==> src/rtl/wb_scoreboard_stage.sv <==
// ---------------------------------------------------------------------------
// wb_scoreboard_stage
// MEM/WB pipeline register with writeback data select, driving the register
// file write port, plus a per-register pending-write scoreboard fed by ID
// issue events so the hazard unit can see in-flight producers.
//
// Ports:
//   clk, reset (sync, active-low)
//   mem_valid/mem_regwrite/mem_memtoreg/mem_rd/mem_aluresult/mem_readdata
//     : MEM stage result being handed to writeback
//   stall, flush       : hold / bubble control for the MEM/WB register
//   issue_valid/issue_regwrite/issue_rd : ID issue event (scoreboard set)
//   ra1, ra2           : ID source registers to look up
//   we3, wa3, wd3      : register file write port
//   busy1, busy2       : source register has an uncommitted producer
//   sb_ovf             : sticky scoreboard counter saturation flag
//   commit_count       : number of committed register writes (wraps)
// ---------------------------------------------------------------------------
module wb_scoreboard_stage #(
  parameter int unsigned N  = 64,
  parameter int unsigned ZR = 31
) (
  input  logic         clk,
  input  logic         reset,
  input  logic         mem_valid,
  input  logic         mem_regwrite,
  input  logic         mem_memtoreg,
  input  logic [4:0]   mem_rd,
  input  logic [N-1:0] mem_aluresult,
  input  logic [N-1:0] mem_readdata,
  input  logic         stall,
  input  logic         flush,
  input  logic         issue_valid,
  input  logic         issue_regwrite,
  input  logic [4:0]   issue_rd,
  input  logic [4:0]   ra1,
  input  logic [4:0]   ra2,
  output logic         we3,
  output logic [4:0]   wa3,
  output logic [N-1:0] wd3,
  output logic         busy1,
  output logic         busy2,
  output logic         sb_ovf,
  output logic [31:0]  commit_count
);

  localparam int unsigned NREG = 32;
  localparam int unsigned CW   = 2;
  localparam logic [4:0]      ZR_IDX  = 5'(ZR);
  localparam logic [CW-1:0]   CNT_MAX = '1;

  // MEM/WB register
  logic         r_valid;
  logic         r_regwrite;
  logic [4:0]   r_rd;
  logic [N-1:0] r_data;
  logic         r_first;   // current WB occupant has not yet cleared its scoreboard entry

  // Scoreboard state
  logic [CW-1:0] r_cnt [NREG];
  logic          r_ovf;
  logic [31:0]   r_commit_cnt;

  logic            w_we3;
  logic            w_set;
  logic            w_clr;
  logic [N-1:0]    w_sel_data;
  logic [NREG-1:0] w_set_vec;
  logic [NREG-1:0] w_clr_vec;
  logic            w_ovf_hit;

  // Writeback select ahead of the register keeps latency at one cycle
  assign w_sel_data = mem_memtoreg ? mem_readdata : mem_aluresult;

  assign w_we3 = r_valid & r_regwrite & (r_rd != ZR_IDX);
  assign w_set = issue_valid & issue_regwrite & (issue_rd != ZR_IDX);
  // A stalled commit keeps we3 high but only retires its entry once
  assign w_clr = w_we3 & r_first;

  // Decode set/clear events per register; detect saturating set
  always_comb begin
    w_set_vec = '0;
    w_clr_vec = '0;
    w_ovf_hit = 1'b0;
    if (w_set) w_set_vec[issue_rd] = 1'b1;
    if (w_clr) w_clr_vec[r_rd]     = 1'b1;
    w_set_vec[ZR_IDX] = 1'b0;
    w_clr_vec[ZR_IDX] = 1'b0;
    for (int i = 0; i < NREG; i++) begin
      if (w_set_vec[i] && !w_clr_vec[i] && (r_cnt[i] == CNT_MAX))
        w_ovf_hit = 1'b1;
    end
  end

  // MEM/WB register: reset > flush > stall > load
  always_ff @(posedge clk) begin
    if (!reset) begin
      r_valid    <= 1'b0;
      r_regwrite <= 1'b0;
      r_rd       <= '0;
      r_data     <= '0;
      r_first    <= 1'b0;
    end else if (flush) begin
      r_valid <= 1'b0;
      r_first <= 1'b0;
    end else if (stall) begin
      if (w_we3) r_first <= 1'b0;
    end else begin
      r_valid    <= mem_valid;
      r_regwrite <= mem_regwrite;
      r_rd       <= mem_rd;
      r_data     <= w_sel_data;
      r_first    <= 1'b1;
    end
  end

  // Pending-write counters; simultaneous set and clear cancel out
  always_ff @(posedge clk) begin
    if (!reset) begin
      for (int i = 0; i < NREG; i++) r_cnt[i] <= '0;
    end else begin
      for (int i = 0; i < NREG; i++) begin
        if (i == int'(ZR)) begin
          r_cnt[i] <= '0;
        end else if (w_set_vec[i] && !w_clr_vec[i]) begin
          if (r_cnt[i] != CNT_MAX) r_cnt[i] <= r_cnt[i] + CW'(1);
        end else if (!w_set_vec[i] && w_clr_vec[i]) begin
          if (r_cnt[i] != '0) r_cnt[i] <= r_cnt[i] - CW'(1);
        end
      end
    end
  end

  // Sticky overflow flag and commit counter
  always_ff @(posedge clk) begin
    if (!reset) begin
      r_ovf        <= 1'b0;
      r_commit_cnt <= '0;
    end else begin
      if (w_ovf_hit) r_ovf <= 1'b1;
      if (w_clr)     r_commit_cnt <= r_commit_cnt + 32'd1;
    end
  end

  assign we3          = w_we3;
  assign wa3          = r_rd;
  assign wd3          = r_data;
  assign busy1        = (r_cnt[ra1] != '0);
  assign busy2        = (r_cnt[ra2] != '0);
  assign sb_ovf       = r_ovf;
  assign commit_count = r_commit_cnt;

endmodule
==> config.mk <==
export PLATFORM = ihp-sg13g2
export DESIGN_NAME = wb_scoreboard_stage
export DESIGN_NICKNAME = d
export VERILOG_FILES = /design/src/rtl/wb_scoreboard_stage.sv
export SDC_FILE = /design/constraint.sdc
export NUM_CORES = 1
export LEC_CHECK = 0
export BUFFER_PORTS_ARGS = -buffer_cell sg13g2_buf_4
export CAP_MARGIN = 5
export CELL_PAD_IN_SITES_DETAIL_PLACEMENT = 0
export CELL_PAD_IN_SITES_GLOBAL_PLACEMENT = 2
export CORE_MARGIN = 20
export CORE_UTILIZATION = 35
export DETAILED_ROUTE_END_ITERATION = 8
export MAX_ROUTING_LAYER = Metal4
export PLACE_DENSITY_LB_ADDON = 0.1
export SLEW_MARGIN = 20
export SYNTH_ARGS = -nofsm -noshare
export SYNTH_HDL_FRONTEND = slang
export SYNTH_SLANG_ARGS = --single-unit
==> constraint.sdc <==
create_clock -name clk -period 2.05 [get_ports clk]
set_input_delay 0.1025 -clock clk [delete_from_list [all_inputs] [get_ports clk]]
set_output_delay 0.1025 -clock clk [all_outputs]
set_load 0.1 [all_outputs]
### After elaboration in Yosys (flattened, before gate mapping)

Memory sizes are Yosys's and may differ from the RTL's.
Index checks and enable logic that the tools add are counted.
Widths: inputs -> output; s select.

| storage, ports and cells | value |
|---|---|
| memory bits (writable) | 64 |
| word-level logic and storage cells | 787 |
| input port bits | 157 |
| output and inout port bits | 105 |
| memories kept | 1 |
| register bits after elaboration | 105 |

Memories:

| memory | depth | width | rd ports | clocked after Yosys merged registers in | write ports | RTL line | text |
|---|---|---|---|---|---|---|---|
| r_cnt | 32 | 2 | 33 | 0 | 32 | 60 | `logic [CW-1:0] r_cnt [NREG];` |

| cells by class | value |
|---|---|
| order comparisons | 4 |
| multiplexer cells | 384 |
| equality and inequality tests | 65 |
| bitwise operators | 71 |
| $add $sub $neg | 63 |
| reduce and logical (&&, ||, !) cells | 192 |

Operator list:

| kind | number |
|---|---|
| $mux 1 | 316 |
| $mux 2 | 63 |
| $logic_and 1x1->1 | 95 |
| $reduce_bool 2->1 | 33 |
| $mux 64 | 1 |
| $or 1x1->1 | 63 |
| $add 2x1->2 const B | 31 |
| $eq 2x2->1 const B | 31 |
| $logic_not 1->1 | 62 |
| $mux 31 | 2 |
| $ne 2x2->1 const B | 31 |
| $sub 2x1->2 const B | 31 |
| $add 32x1->32 const B | 1 |
| $lt 5x6->1 const B | 2 |
| $demux 1 s5 | 2 |
| $ge 5x1->1 const B | 2 |
| $ne 5x5->1 const B | 2 |
| $and 1x1->1 | 5 |
| $not 1->1 | 3 |
| $ne 2x1->1 const B | 1 |
| $reduce_and 2->1 | 1 |
| $reduce_or 2->1 | 1 |

### Depth between registers and ports, before layout

Gate-level depths: netlist (run 1).

| logic depth | value |
|---|---|
| depth in word-level cells | 39 |
| depth in mapped cells | 10 |
| gate-level depth less buffers | 7 |

### Worst setup path before layout (run 1)

Ideal clock, no wire load.

| path | value |
|---|---|
| path type | reg2reg |
| from | reg r_rd[3], in the netlist wa3[3] |
| to | reg r_commit_cnt[31], in the netlist commit_count[31] |
| cell stages (with the launch flop) | 11 |
| period minus slack after synthesis | 2.164 ns |
| data arrival time | 2.037 ns |
| library setup time | 0.126 ns |
| path buffers | 3 |
| path slack | -0.114 ns |
| data required time | 1.924 ns |
| cell sequence | dfrbpq_1 -> buf_2 -> and4_1 -> a21oi_2 -> nand4_1 -> buf_2 -> nor4_2 -> nand4_1 -> buf_4 -> or3_1 -> a21oi_1 |

| between the ends | value |
|---|---|
| longest elaborated chain between the ends | 3 |

RTL lines:

| item | RTL line | text |
|---|---|---|
| start, declared | 55 | `logic [4:0] r_rd;` |
| start signal, assigned | 111 | `r_rd <= mem_rd;` |
| $ne 5x5->1 | 75 | `assign w_we3 = r_valid & r_regwrite & (r_rd != ZR_IDX);` |
| $and 1x1->1 | 75 |  |
| net we3 | 38 | `output logic we3,` |
| $and 1x1->1 | 78 | `assign w_clr = w_we3 & r_first;` |
| end signal, assigned | 141 | `if (w_clr) r_commit_cnt <= r_commit_cnt + 32'd1;` |
| end, declared | 62 | `logic [31:0] r_commit_cnt;` |

The timed path passes the listed nets, and every way through them passes these cells.
A chain may end at the register's enable or synchronous reset.

### Worst setup path in the final report (run 1)

| path | value |
|---|---|
| from | reg r_commit_cnt[5], in the netlist commit_count[5] |
| to | reg r_commit_cnt[27], in the netlist commit_count[27] |

| between the ends | value |
|---|---|
| longest elaborated chain between the ends | 1 |

RTL lines:

| item | RTL line |
|---|---|
| $add 32x1->32 | 141 |

No other way between the ends.

==> metrics, run 1 <==
status finished with violations; violated checks max-fanout violations; largest family of logic cells by synthesized area simple AND/OR/NAND/NOR gates; mux cell area share after synthesis 0.104; sum of buffers and inverters on the critical path 2; htree depth 5; Worst EP arrival 2030 ps; vias 10200; R2R depth 9; Final #Nets 1901; Synth Flop Type dfrbpq_1; die area 75100 um2; total power 9.12 mW; CP Capture Type flip-flop; worst hold stages 4; Hold WC Path Type primary input to flip-flop; hold_sp mem_readdata[29]; post-synthesis simple-gate area fraction 0.305; antenna violations before repair 0; r2r setup slk 270 ps; Least-Margin Pin Slew 439 ps; FP Rows 61; Crit path max-delay family simple AND/OR/NAND/NOR gates; VDD IR max 0.0121 V; Synth Warn # 1; initial drt markers 478; largest net degree at the start of global routing 17; fin cells 1751; Final min period 1780 ps; Antenna diodes 0; drt total wl 51.8 mm; DP Cell Count 1684; Final Max Slew Viols 0; vias in the first global route 10900; GP Congestion 0.745; Multi-input gate area 9850 um2; max-fanout violation count 1; worst slack, placed 229 ps; maximum clock rate 562 MHz; CTS tree built; I/O Pins 262; Clock transition at path regs 30 ps; total gr overflow 0; global-route wire length before repair 77.7 mm; cell area after synthesis 19200 um2; CTS max path bufs 3; pwr dens 355 nW/um2; core area 53900 um2; required time of the worst setup path 2300 ps; # fillers 3241; post-CTS setup buffers 0; synthesis-stage register bit count 167; count of final hold-check violations 0; Tap Cells 0; final instance area 25700 um2; CTS root buf buf_8; RSZ-0062 raised after global routing false; Cell Area, Placed 24000 um2; worst hold margin 50.4 ps; Syn Inst Count 1275; post-synthesis area per instance 15.0 um2; worst-path cell chain nand3_1 > nor4_2 > nand4_1 > nor4_2 > buf_1 > buf_1 > nand3_1 > xor2_1 > nor2_1; post-synthesis xor/xnor area fraction 0.0227; WL per Instance 29.6 um; fin crit share 0.867; vias per cell 5.82; Storage cell area 8190 um2; TritonCTS Buffers 49; Startpoint Class flip-flop; CP max-delay cell dfrbpq_1; reg2reg end commit_count[27]; die height 274 um; CP max FO 8; WHS Endpoint wd3[29]; Tot GR Track Use 0.124; min setup slack post-route 272 ps; Crit path largest cell delay 220 ps; DR pass1 iterations 5; Rel. slew slack 0.825; port bufs 261; share of cells above drive strength 1 0.183; leakage power total 1920 nW; DPL Wire Length 42.5 mm; antenna viol nets, final 0; # clock sinks 167; Area growth, synth to finish 34.1%; post-synthesis compound-gate area fraction 0.0823; post-cts sizing count 0; setup TNS 0 ps; Final setup viols 0; Initial Util 0.356; post-synthesis sequential area ratio 0.427; WS Path Type flip-flop to flip-flop; Max-cap violations 0; number of distinct library cells after synthesis 33; Die Span X 274 um; worst flop-to-flop path startpoint commit_count[5]; Final Skew 7.21 ps; later-pin clock latency in the skew report 370 ps; DR DRC count 0; fin util 0.477
## worst max path at each step
stage | cells past startpoint | end | start | slack (ps)
6_report | 9 | commit_count[27] | commit_count[5] | 270
3_5_place_dp | 9 | commit_count[27] | commit_count[5] | 230
4_1_cts | 9 | commit_count[27] | commit_count[5] | 230
2_1_floorplan | 10 | commit_count[31] | wa3[3] | 30
5_1_grt | 9 | commit_count[27] | commit_count[5] | 60
3_3_place_gp | 9 | commit_count[27] | commit_count[5] | 270
## sequential cells by signal, summed over array words and instances, names as in the netlist
register,cells
r_first,1
r_cnt,62
wa3,5
r_regwrite,1
r_valid,1
commit_count,32
sb_ovf,1
wd3,64
## where the power goes
group | switching [mW] | internal [mW]
Combinational | 0.640 | 0.419
Sequential | 0.0437 | 4.53
Clock | 1.15 | 2.34
## cells in the final DEF, fill, tap and decap left out
master	instances
or3_1	2
and3_1	9
tiehi	167
mux4_1	17
a21o_1	15
nand2b_1	23
buf_16	16
xor2_1	20
or4_1	7
a221oi_1	2
dfrbpq_1	162
and4_1	5
inv_1	42
mux2_1	74
buf_8	33
nand4_1	58
o21ai_1	77
nand3b_1	8
a21oi_1	59
dfrbpq_2	5
buf_1	106
dlygate4sd3_1	9
xnor2_1	10
a22oi_1	10
nand2_1	59
buf_2	2
buf_4	261
or2_1	29
and2_1	31
nor4_1	9
nor2b_1	13
a21oi_2	1
nor2_1	187
nor3_1	170
nand3_1	51
nor4_2	2
## cell usage after synthesis (all sizes together), types with 8 or more instances
cell type / instances / area share
or2: 29 / 0.014
nor3: 170 / 0.080
buf: 124 / 0.049
nor2: 187 / 0.071
a21oi: 60 / 0.029
nand3b: 8 / 0.0053
nor2b: 13 / 0.0062
inv: 35 / 0.0099
nand3: 51 / 0.024
a21o: 15 / 0.0099
and2: 31 / 0.015
mux4: 17 / 0.034
nand4: 58 / 0.033
mux2: 74 / 0.070
xnor2: 10 / 0.0076
nand2: 59 / 0.022
xor2: 20 / 0.015
nor4: 11 / 0.0074
dfrbpq: 167 / 0.43
o21ai: 77 / 0.036
a22oi: 10 / 0.0057
and3: 9 / 0.0060
nand2b: 23 / 0.011
## final cells by class
| cell class | count | area share |
|---|---|---|
| multi-input combinational | 948 | 0.383 |
| sequential | 167 | 0.319 |
| timing repair buffer | 376 | 0.183 |
| clock buffer | 51 | 0.0591 |
| tie | 167 | 0.0471 |
| inverter | 35 | 0.00741 |
| clock inverter | 7 | 0.00148 |
## worst register-to-register path: cells and delay by family (launching register included)
family | cells | stage delay (ps)
buffers and inverters | 2 | 340
xor gates and xnor gates | 1 | 120
DFF | 1 | 220
and+or+nand+nor | 6 | 990
## cells by family after synthesis
| group | Yosys count |
|---|---|
| AO/OA/AOI/OAI | 164 |
| AND/OR/NAND/NOR | 663 |
| flip-flops | 167 |
| other | 1 |
| XOR/XNOR | 30 |
| multiplexers | 91 |
| buffers and inverters | 159 |
## per-layer routing
metal | wire [um] | vias to the layer above | track usage
Metal1 | - | 5361 | -
Metal2 | 25600 | 4668 | 0.205
Metal3 | 24900 | 169 | 0.156
Metal4 | 1370 | 0 | 0.00330
Metal5 | 0 | - | -
## repair_timing
item                                    in CTS  in global routing
endpoints found under the hold margin       11                  0
hold buffers                                 9                  0
endpoints found under the setup margin       0                  0
Note: power is estimated with default switching activity, not from simulation.
==> run 2: changes to the inputs <==
==> constraint.sdc (replaced) <==
create_clock -name clk -period 1.7 [get_ports clk]
set_input_delay 0.085 -clock clk [delete_from_list [all_inputs] [get_ports clk]]
set_output_delay 0.085 -clock clk [all_outputs]
set_load 0.1 [all_outputs]
==> metrics, run 2 (synthesized netlist as in run 1, its figures left out) <==
RSZ-0062 raised after global routing true; leakage power total 1870 nW (-2.2%); I/O Pins 262 (unchanged); largest net degree at the start of global routing 17 (unchanged); commonest non-fill, non-tap cell in the layout buf_4; die height 274 um (unchanged); # clock sinks 167 (unchanged); maximum clock rate 616 MHz (+9.5%); antenna violations before repair 0 (unchanged); Least-Margin Pin Slew 355 ps (-84.4 ps); count of final hold-check violations 0 (unchanged); total gr overflow 0 (unchanged); Initial Util 0.356 (unchanged); required time of the worst setup path 1960 ps (-340 ps); global-route wire length before repair 78.5 mm (+1.1%); CP max FO 7 (-1); Final #Nets 1954 (+2.8%); fin crit share 0.956 (+0.0881); antenna viol nets, final 0 (unchanged); Max-cap violations 0 (unchanged); WL per Instance 29.1 um (-1.6%); initial drt markers 437 (-8.6%); CTS max path bufs 3 (unchanged); CTS root buf buf_8; CTS tree built; status finished with violations; DR DRC count 0 (unchanged); vias in the first global route 11000 (+0.88%); vias 10300 (+1.4%); htree depth 5 (unchanged); Final min period 1620 ps (-154 ps); later-pin clock latency in the skew report 380 ps (about the same); r2r setup slk 80 ps (-200 ps); Tot GR Track Use 0.126 (+0.00122); FP Rows 61 (unchanged); commonest cells after routing, fill and taps aside 261 x buf_4, 178 x nor2_1, 170 x nor3_1; Metal4 wire len 1.22 mm (-11%); CP max-delay cell nor2b_1; die area 75100 um2 (unchanged); Die Span X 274 um (unchanged); Area growth, synth to finish 36.5%; TritonCTS Buffers 49 (unchanged); cell mode on critical path nand4_1; min setup slack post-route 75.6 ps (-196 ps); port bufs 261 (unchanged); Final Max Slew Viols 0 (unchanged); vias per cell 5.73 (-1.6%); fin util 0.486 (+0.00852); Clock transition at path regs 30 ps (about the same); DPL Wire Length 43.2 mm (+1.5%); worst slack, placed 11.9 ps (-217 ps); drt total wl 52.5 mm (+1.3%); Metal3 WL 24.4 mm (-2.1%); pwr dens 420 nW/um2 (+18%); Tap Cells 0 (unchanged); Metal2 Wirelength 26.9 mm (+5.3%); share of cells above drive strength 1 0.191 (+0.00849); WS Path Type flip-flop to flip-flop; max reg flops 64 (unchanged); core area 53900 um2 (unchanged); violated checks max-fanout violations; DR pass1 iterations 4 (-1); Antenna diodes 0 (unchanged); Hold WC Path Type primary input to flip-flop; Final Skew 10.4 ps (+3.15 ps); CP Capture Type flip-flop; Startpoint Class flip-flop; GP Congestion 0.756 (+1.4%); Crit path largest cell delay 280 ps (+60 ps); max layer used Metal4; VDD IR max 0.00626 V (-48%); worst-path cell chain nor2b_1 > buf_1 > nand3_1 > nand4_1 > nand4_1 > nor3_1 > and3_1 > a21oi_1; max-fanout violation count 1 (unchanged); Worst EP arrival 1880 ps (-150 ps); Final setup viols 0 (unchanged); total power 11.0 mW (+20%); worst hold margin 29.2 ps (-21.2 ps); Rel. slew slack 0.858 (+0.0337)
run 2: cell types whose count changed in the layout (fill, tap and decap cells not counted), sizes merged:
cell	before	now
buf	418	470
dlygate4sd3	9	10
run 2: final cells by class:
type                       instances  area, um2
sequential                       167       8200
inverter                          35        191
clock buffer                      51       1520
fill                            3282      27700
timing repair buffer             429       5120
multi-input combinational        948       9890
tie                              167       1210
clock inverter                     7       38.1
run 2: per-layer routing:
layer	global-route usage	vias to the layer above
Metal3	0.153	157
Metal4	0.000683	0
Metal5	-	-
Metal2	0.216	4712
Metal1	-	5469
run 2: critical path, delay by kind of cell, from the launching register on:
family | cells | cell delay, ps
AOI/OAI and AO/OA | 1 | 60
DFF | 1 | 190
and+or+nand+nor | 6 | 1070
buffers and inverters | 1 | 190
run 2: power by group:
part	switching, mW	internal (mW)	total [mW]
Clock	1.35	2.82	4.17
Sequential	0.0529	5.46	5.52
Combinational	0.781	0.513	1.29
run 2: final timing paths:
check | start | end | cells after the start
hold reg to reg | wd3[10] | wd3[10] | 2
setup / recovery | r_first | sb_ovf | 8
hold / removal | mem_readdata[31] | wd3[31] | 4
setup reg to reg | r_first | sb_ovf | 8
run 2: stage by stage:
step | area (um2) | TNS [ps] | instances
6_report | 26200 | 0 | 1804
5_1_grt | 26200 | -69.8 | 1804
4_1_cts | 26000 | 0 | 1793
3_5_place_dp | 24300 | 0 | 1725
3_3_place_gp | 24300 | 0 | 1725
2_1_floorplan | 20400 | -2680 | 1441
run 2: what timing repair did:
action	in CTS	in global routing
pin swaps	1	9
hold buffers	10	0
gates cloned	0	0
setup endpoints to repair	1	19
endpoints found under the hold margin	11	0
gates resized for setup	0	19
setup buffers	0	11
==> run 3: changes to the inputs <==
--- a/config.mk
+++ b/config.mk
@@ -9,8 +9,10 @@
 export CAP_MARGIN = 5
 export CELL_PAD_IN_SITES_DETAIL_PLACEMENT = 0
 export CELL_PAD_IN_SITES_GLOBAL_PLACEMENT = 2
+export CORE_ASPECT_RATIO = 1.75
 export CORE_MARGIN = 20
 export CORE_UTILIZATION = 35
+export CTS_BUF_LIST = sg13g2_buf_4
 export DETAILED_ROUTE_END_ITERATION = 8
 export MAX_ROUTING_LAYER = Metal4
 export PLACE_DENSITY_LB_ADDON = 0.1
==> metrics, run 3 (synthesized netlist as in run 1, its figures left out) <==
CTS root buf buf_4; sum of buffers and inverters on the critical path 2 (+1); port bufs 261 (unchanged); Crit path max-delay family simple AND/OR/NAND/NOR gates; max-fanout violation count 1 (unchanged); maximum clock rate 632 MHz (+2.6%); WL per Instance 29.3 um (+0.58%); Rel. slew slack 0.844 (-0.0148); DP Cell Count 1738 (+0.75%); die area 75800 um2 (+0.98%); WS Path Type flip-flop to flip-flop; Metal4 wire len 2.68 mm (+120%); min setup slack post-route 117 ps (+41.4 ps); DPL Wire Length 46.5 mm (+7.7%); vias 11100 (+7.3%); Final #Nets 2088 (+6.9%); CTS tree built; htree depth 5 (unchanged); Least-Margin Pin Slew 392 ps (+37.1 ps); final instance area 27600 um2 (+5.4%); CP max-delay cell dfrbpq_1; DR DRC count 0 (unchanged); r2r setup slk 120 ps (+40 ps); Startpoint Class flip-flop; worst slack, placed 25.5 ps (+13.6 ps); share of cells above drive strength 1 0.186 (-0.00539); required time of the worst setup path 2010 ps (+50 ps); status finished with violations; core area 54100 um2 (+0.34%); largest net degree at the start of global routing 17 (unchanged); die height 350 um (+28%); CP Depth 9 (+1); Tap Cells 0 (unchanged); Final min period 1580 ps (-41.4 ps); vias per cell 5.72 (-0.10%); Metal2 Wirelength 30.2 mm (+12%); global-route wire length before repair 84.4 mm (+7.5%); Max-cap violations 0 (unchanged); max reg flops 64 (unchanged); Final Max Slew Viols 0 (unchanged); initial drt markers 679 (+55%); VDD IR max 0.00542 V (-13%); # clock sinks 167 (unchanged); vias in the first global route 11500 (+4.9%); count of final hold-check violations 0 (unchanged); cell mode on critical path nand4_1; I/O Pins 262 (unchanged); total gr overflow 0 (unchanged); Antenna diodes 0 (unchanged); Hold WC Path Type primary input to flip-flop; worst-path cell chain nor2b_1 > buf_2 > buf_1 > nand3_1 > nand4_1 > nand4_1 > nor3_1 > and3_1 > a21oi_1; TritonCTS Buffers 49 (unchanged); Crit path largest cell delay 220 ps (-60 ps); GP Congestion 0.776 (+2.7%); DR pass1 iterations 5 (+1); R2R depth 9 (+1); total power 9.12 mW (-17%); commonest cells after routing, fill and taps aside 312 x buf_4, 170 x nor3_1, 168 x nor2_1; later-pin clock latency in the skew report 430 ps (+50 ps); fin cells 1937 (+7.4%); violated checks max-fanout violations; commonest non-fill, non-tap cell in the layout buf_4; # fillers 3234 (-1.5%); Clock transition at path regs 50 ps (+20 ps); CP Capture Point sb_ovf; CTS max path bufs 3 (unchanged); antenna viol nets, final 0 (unchanged); CP max FO 7 (unchanged); Worst EP arrival 1890 ps (about the same); worst flop-to-flop path startpoint r_first; antenna violations before repair 0 (unchanged); fin crit share 0.931 (-0.0243); Final Skew 20.6 ps (+10.2 ps); Area growth, synth to finish 43.9%; Cell Area, Placed 24400 um2 (+0.52%); leakage power total 1820 nW (-3.2%); fin util 0.510 (+0.0246); drt total wl 56.7 mm (+8.0%); Die Span X 217 um (-21%); CP Capture Type flip-flop; Metal3 WL 23.8 mm (-2.3%); FP Rows 81 (+33%); Critical Path Source r_first; reg2reg end sb_ovf; Final setup viols 0 (unchanged); Tot GR Track Use 0.138 (+0.0127); Initial Util 0.354 (-0.00120); pwr dens 331 nW/um2 (-21%)
-- run 3: cell types whose count changed in the layout (fill, tap and decap cells not counted), sizes merged --
| cell | delta |
|---|---|
| buf | +6 |
| dlygate4sd3 | +126 |
| inv | +1 |
-- run 3: worst min-delay path by stage --
stage,startpoint,endpoint,slack [ps],cells after the start
floorplan,mem_regwrite,r_regwrite,190,2
global placement,mem_regwrite,r_regwrite,260,3
detailed placement,mem_rd[3],wa3[3],270,3
CTS,mem_readdata[12],wd3[12],2,4
global route,issue_rd[0],r_cnt[14][0],80,5
finish,issue_rd[0],r_cnt[14][0],110,5
-- run 3: timing repair --
item / 4_1_cts / 5_1_grt
setup buffers: 0 / 6
endpoints found under the hold margin: 76 / 2
gates resized for setup: 7 / 25
hold buffers: 132 / 4
gates cloned: 0 / 0
pin swaps: 0 / 8
setup endpoints to repair: 2 / 16
-- run 3: tightest hold or removal path: stages --
cell and delay [ps]:
buf_4 100, nor2b_1 60, nand4_1 80, a21o_1 120, o21ai_1 40
-- run 3: cell type report --
class	instances	area [um2]	area share
repair buffers	563	7300	0.264
clock buffers	49	711	0.0258
tie cells	167	1210	0.0439
clock inverters	8	43.5	0.00158
inverters	35	191	0.00691
multi-input cells	948	9930	0.360
flip-flops and latches	167	8200	0.297
-- run 3: power breakdown --
part / internal [mW] / switching (mW) / total [mW]
combinational: 0.711 / 0.808 / 1.52
clock: 1.07 / 1.03 / 2.10
sequential: 5.44 / 0.0568 / 5.50
total: 7.22 / 1.90 / 9.12
-- run 3: metal layers --
metal | share of wire | GRT usage | up-vias
Metal2 | 0.53 | 0.256 | 5062
Metal3 | 0.42 | 0.147 | 285
Metal1 | - | - | 5742
Metal4 | 0.047 | 0.00845 | 0
Metal5 | 0 | - | -
-- run 3: through the flow --
stage / hold slack, ps / setup TNS [ps]
final: 114 / 0
after detailed placement: 268 / 0
after global placement: 261 / 0
after CTS: 1.53 / 0
after global routing: 81.5 / -11.5
after floorplan: 191 / -2680
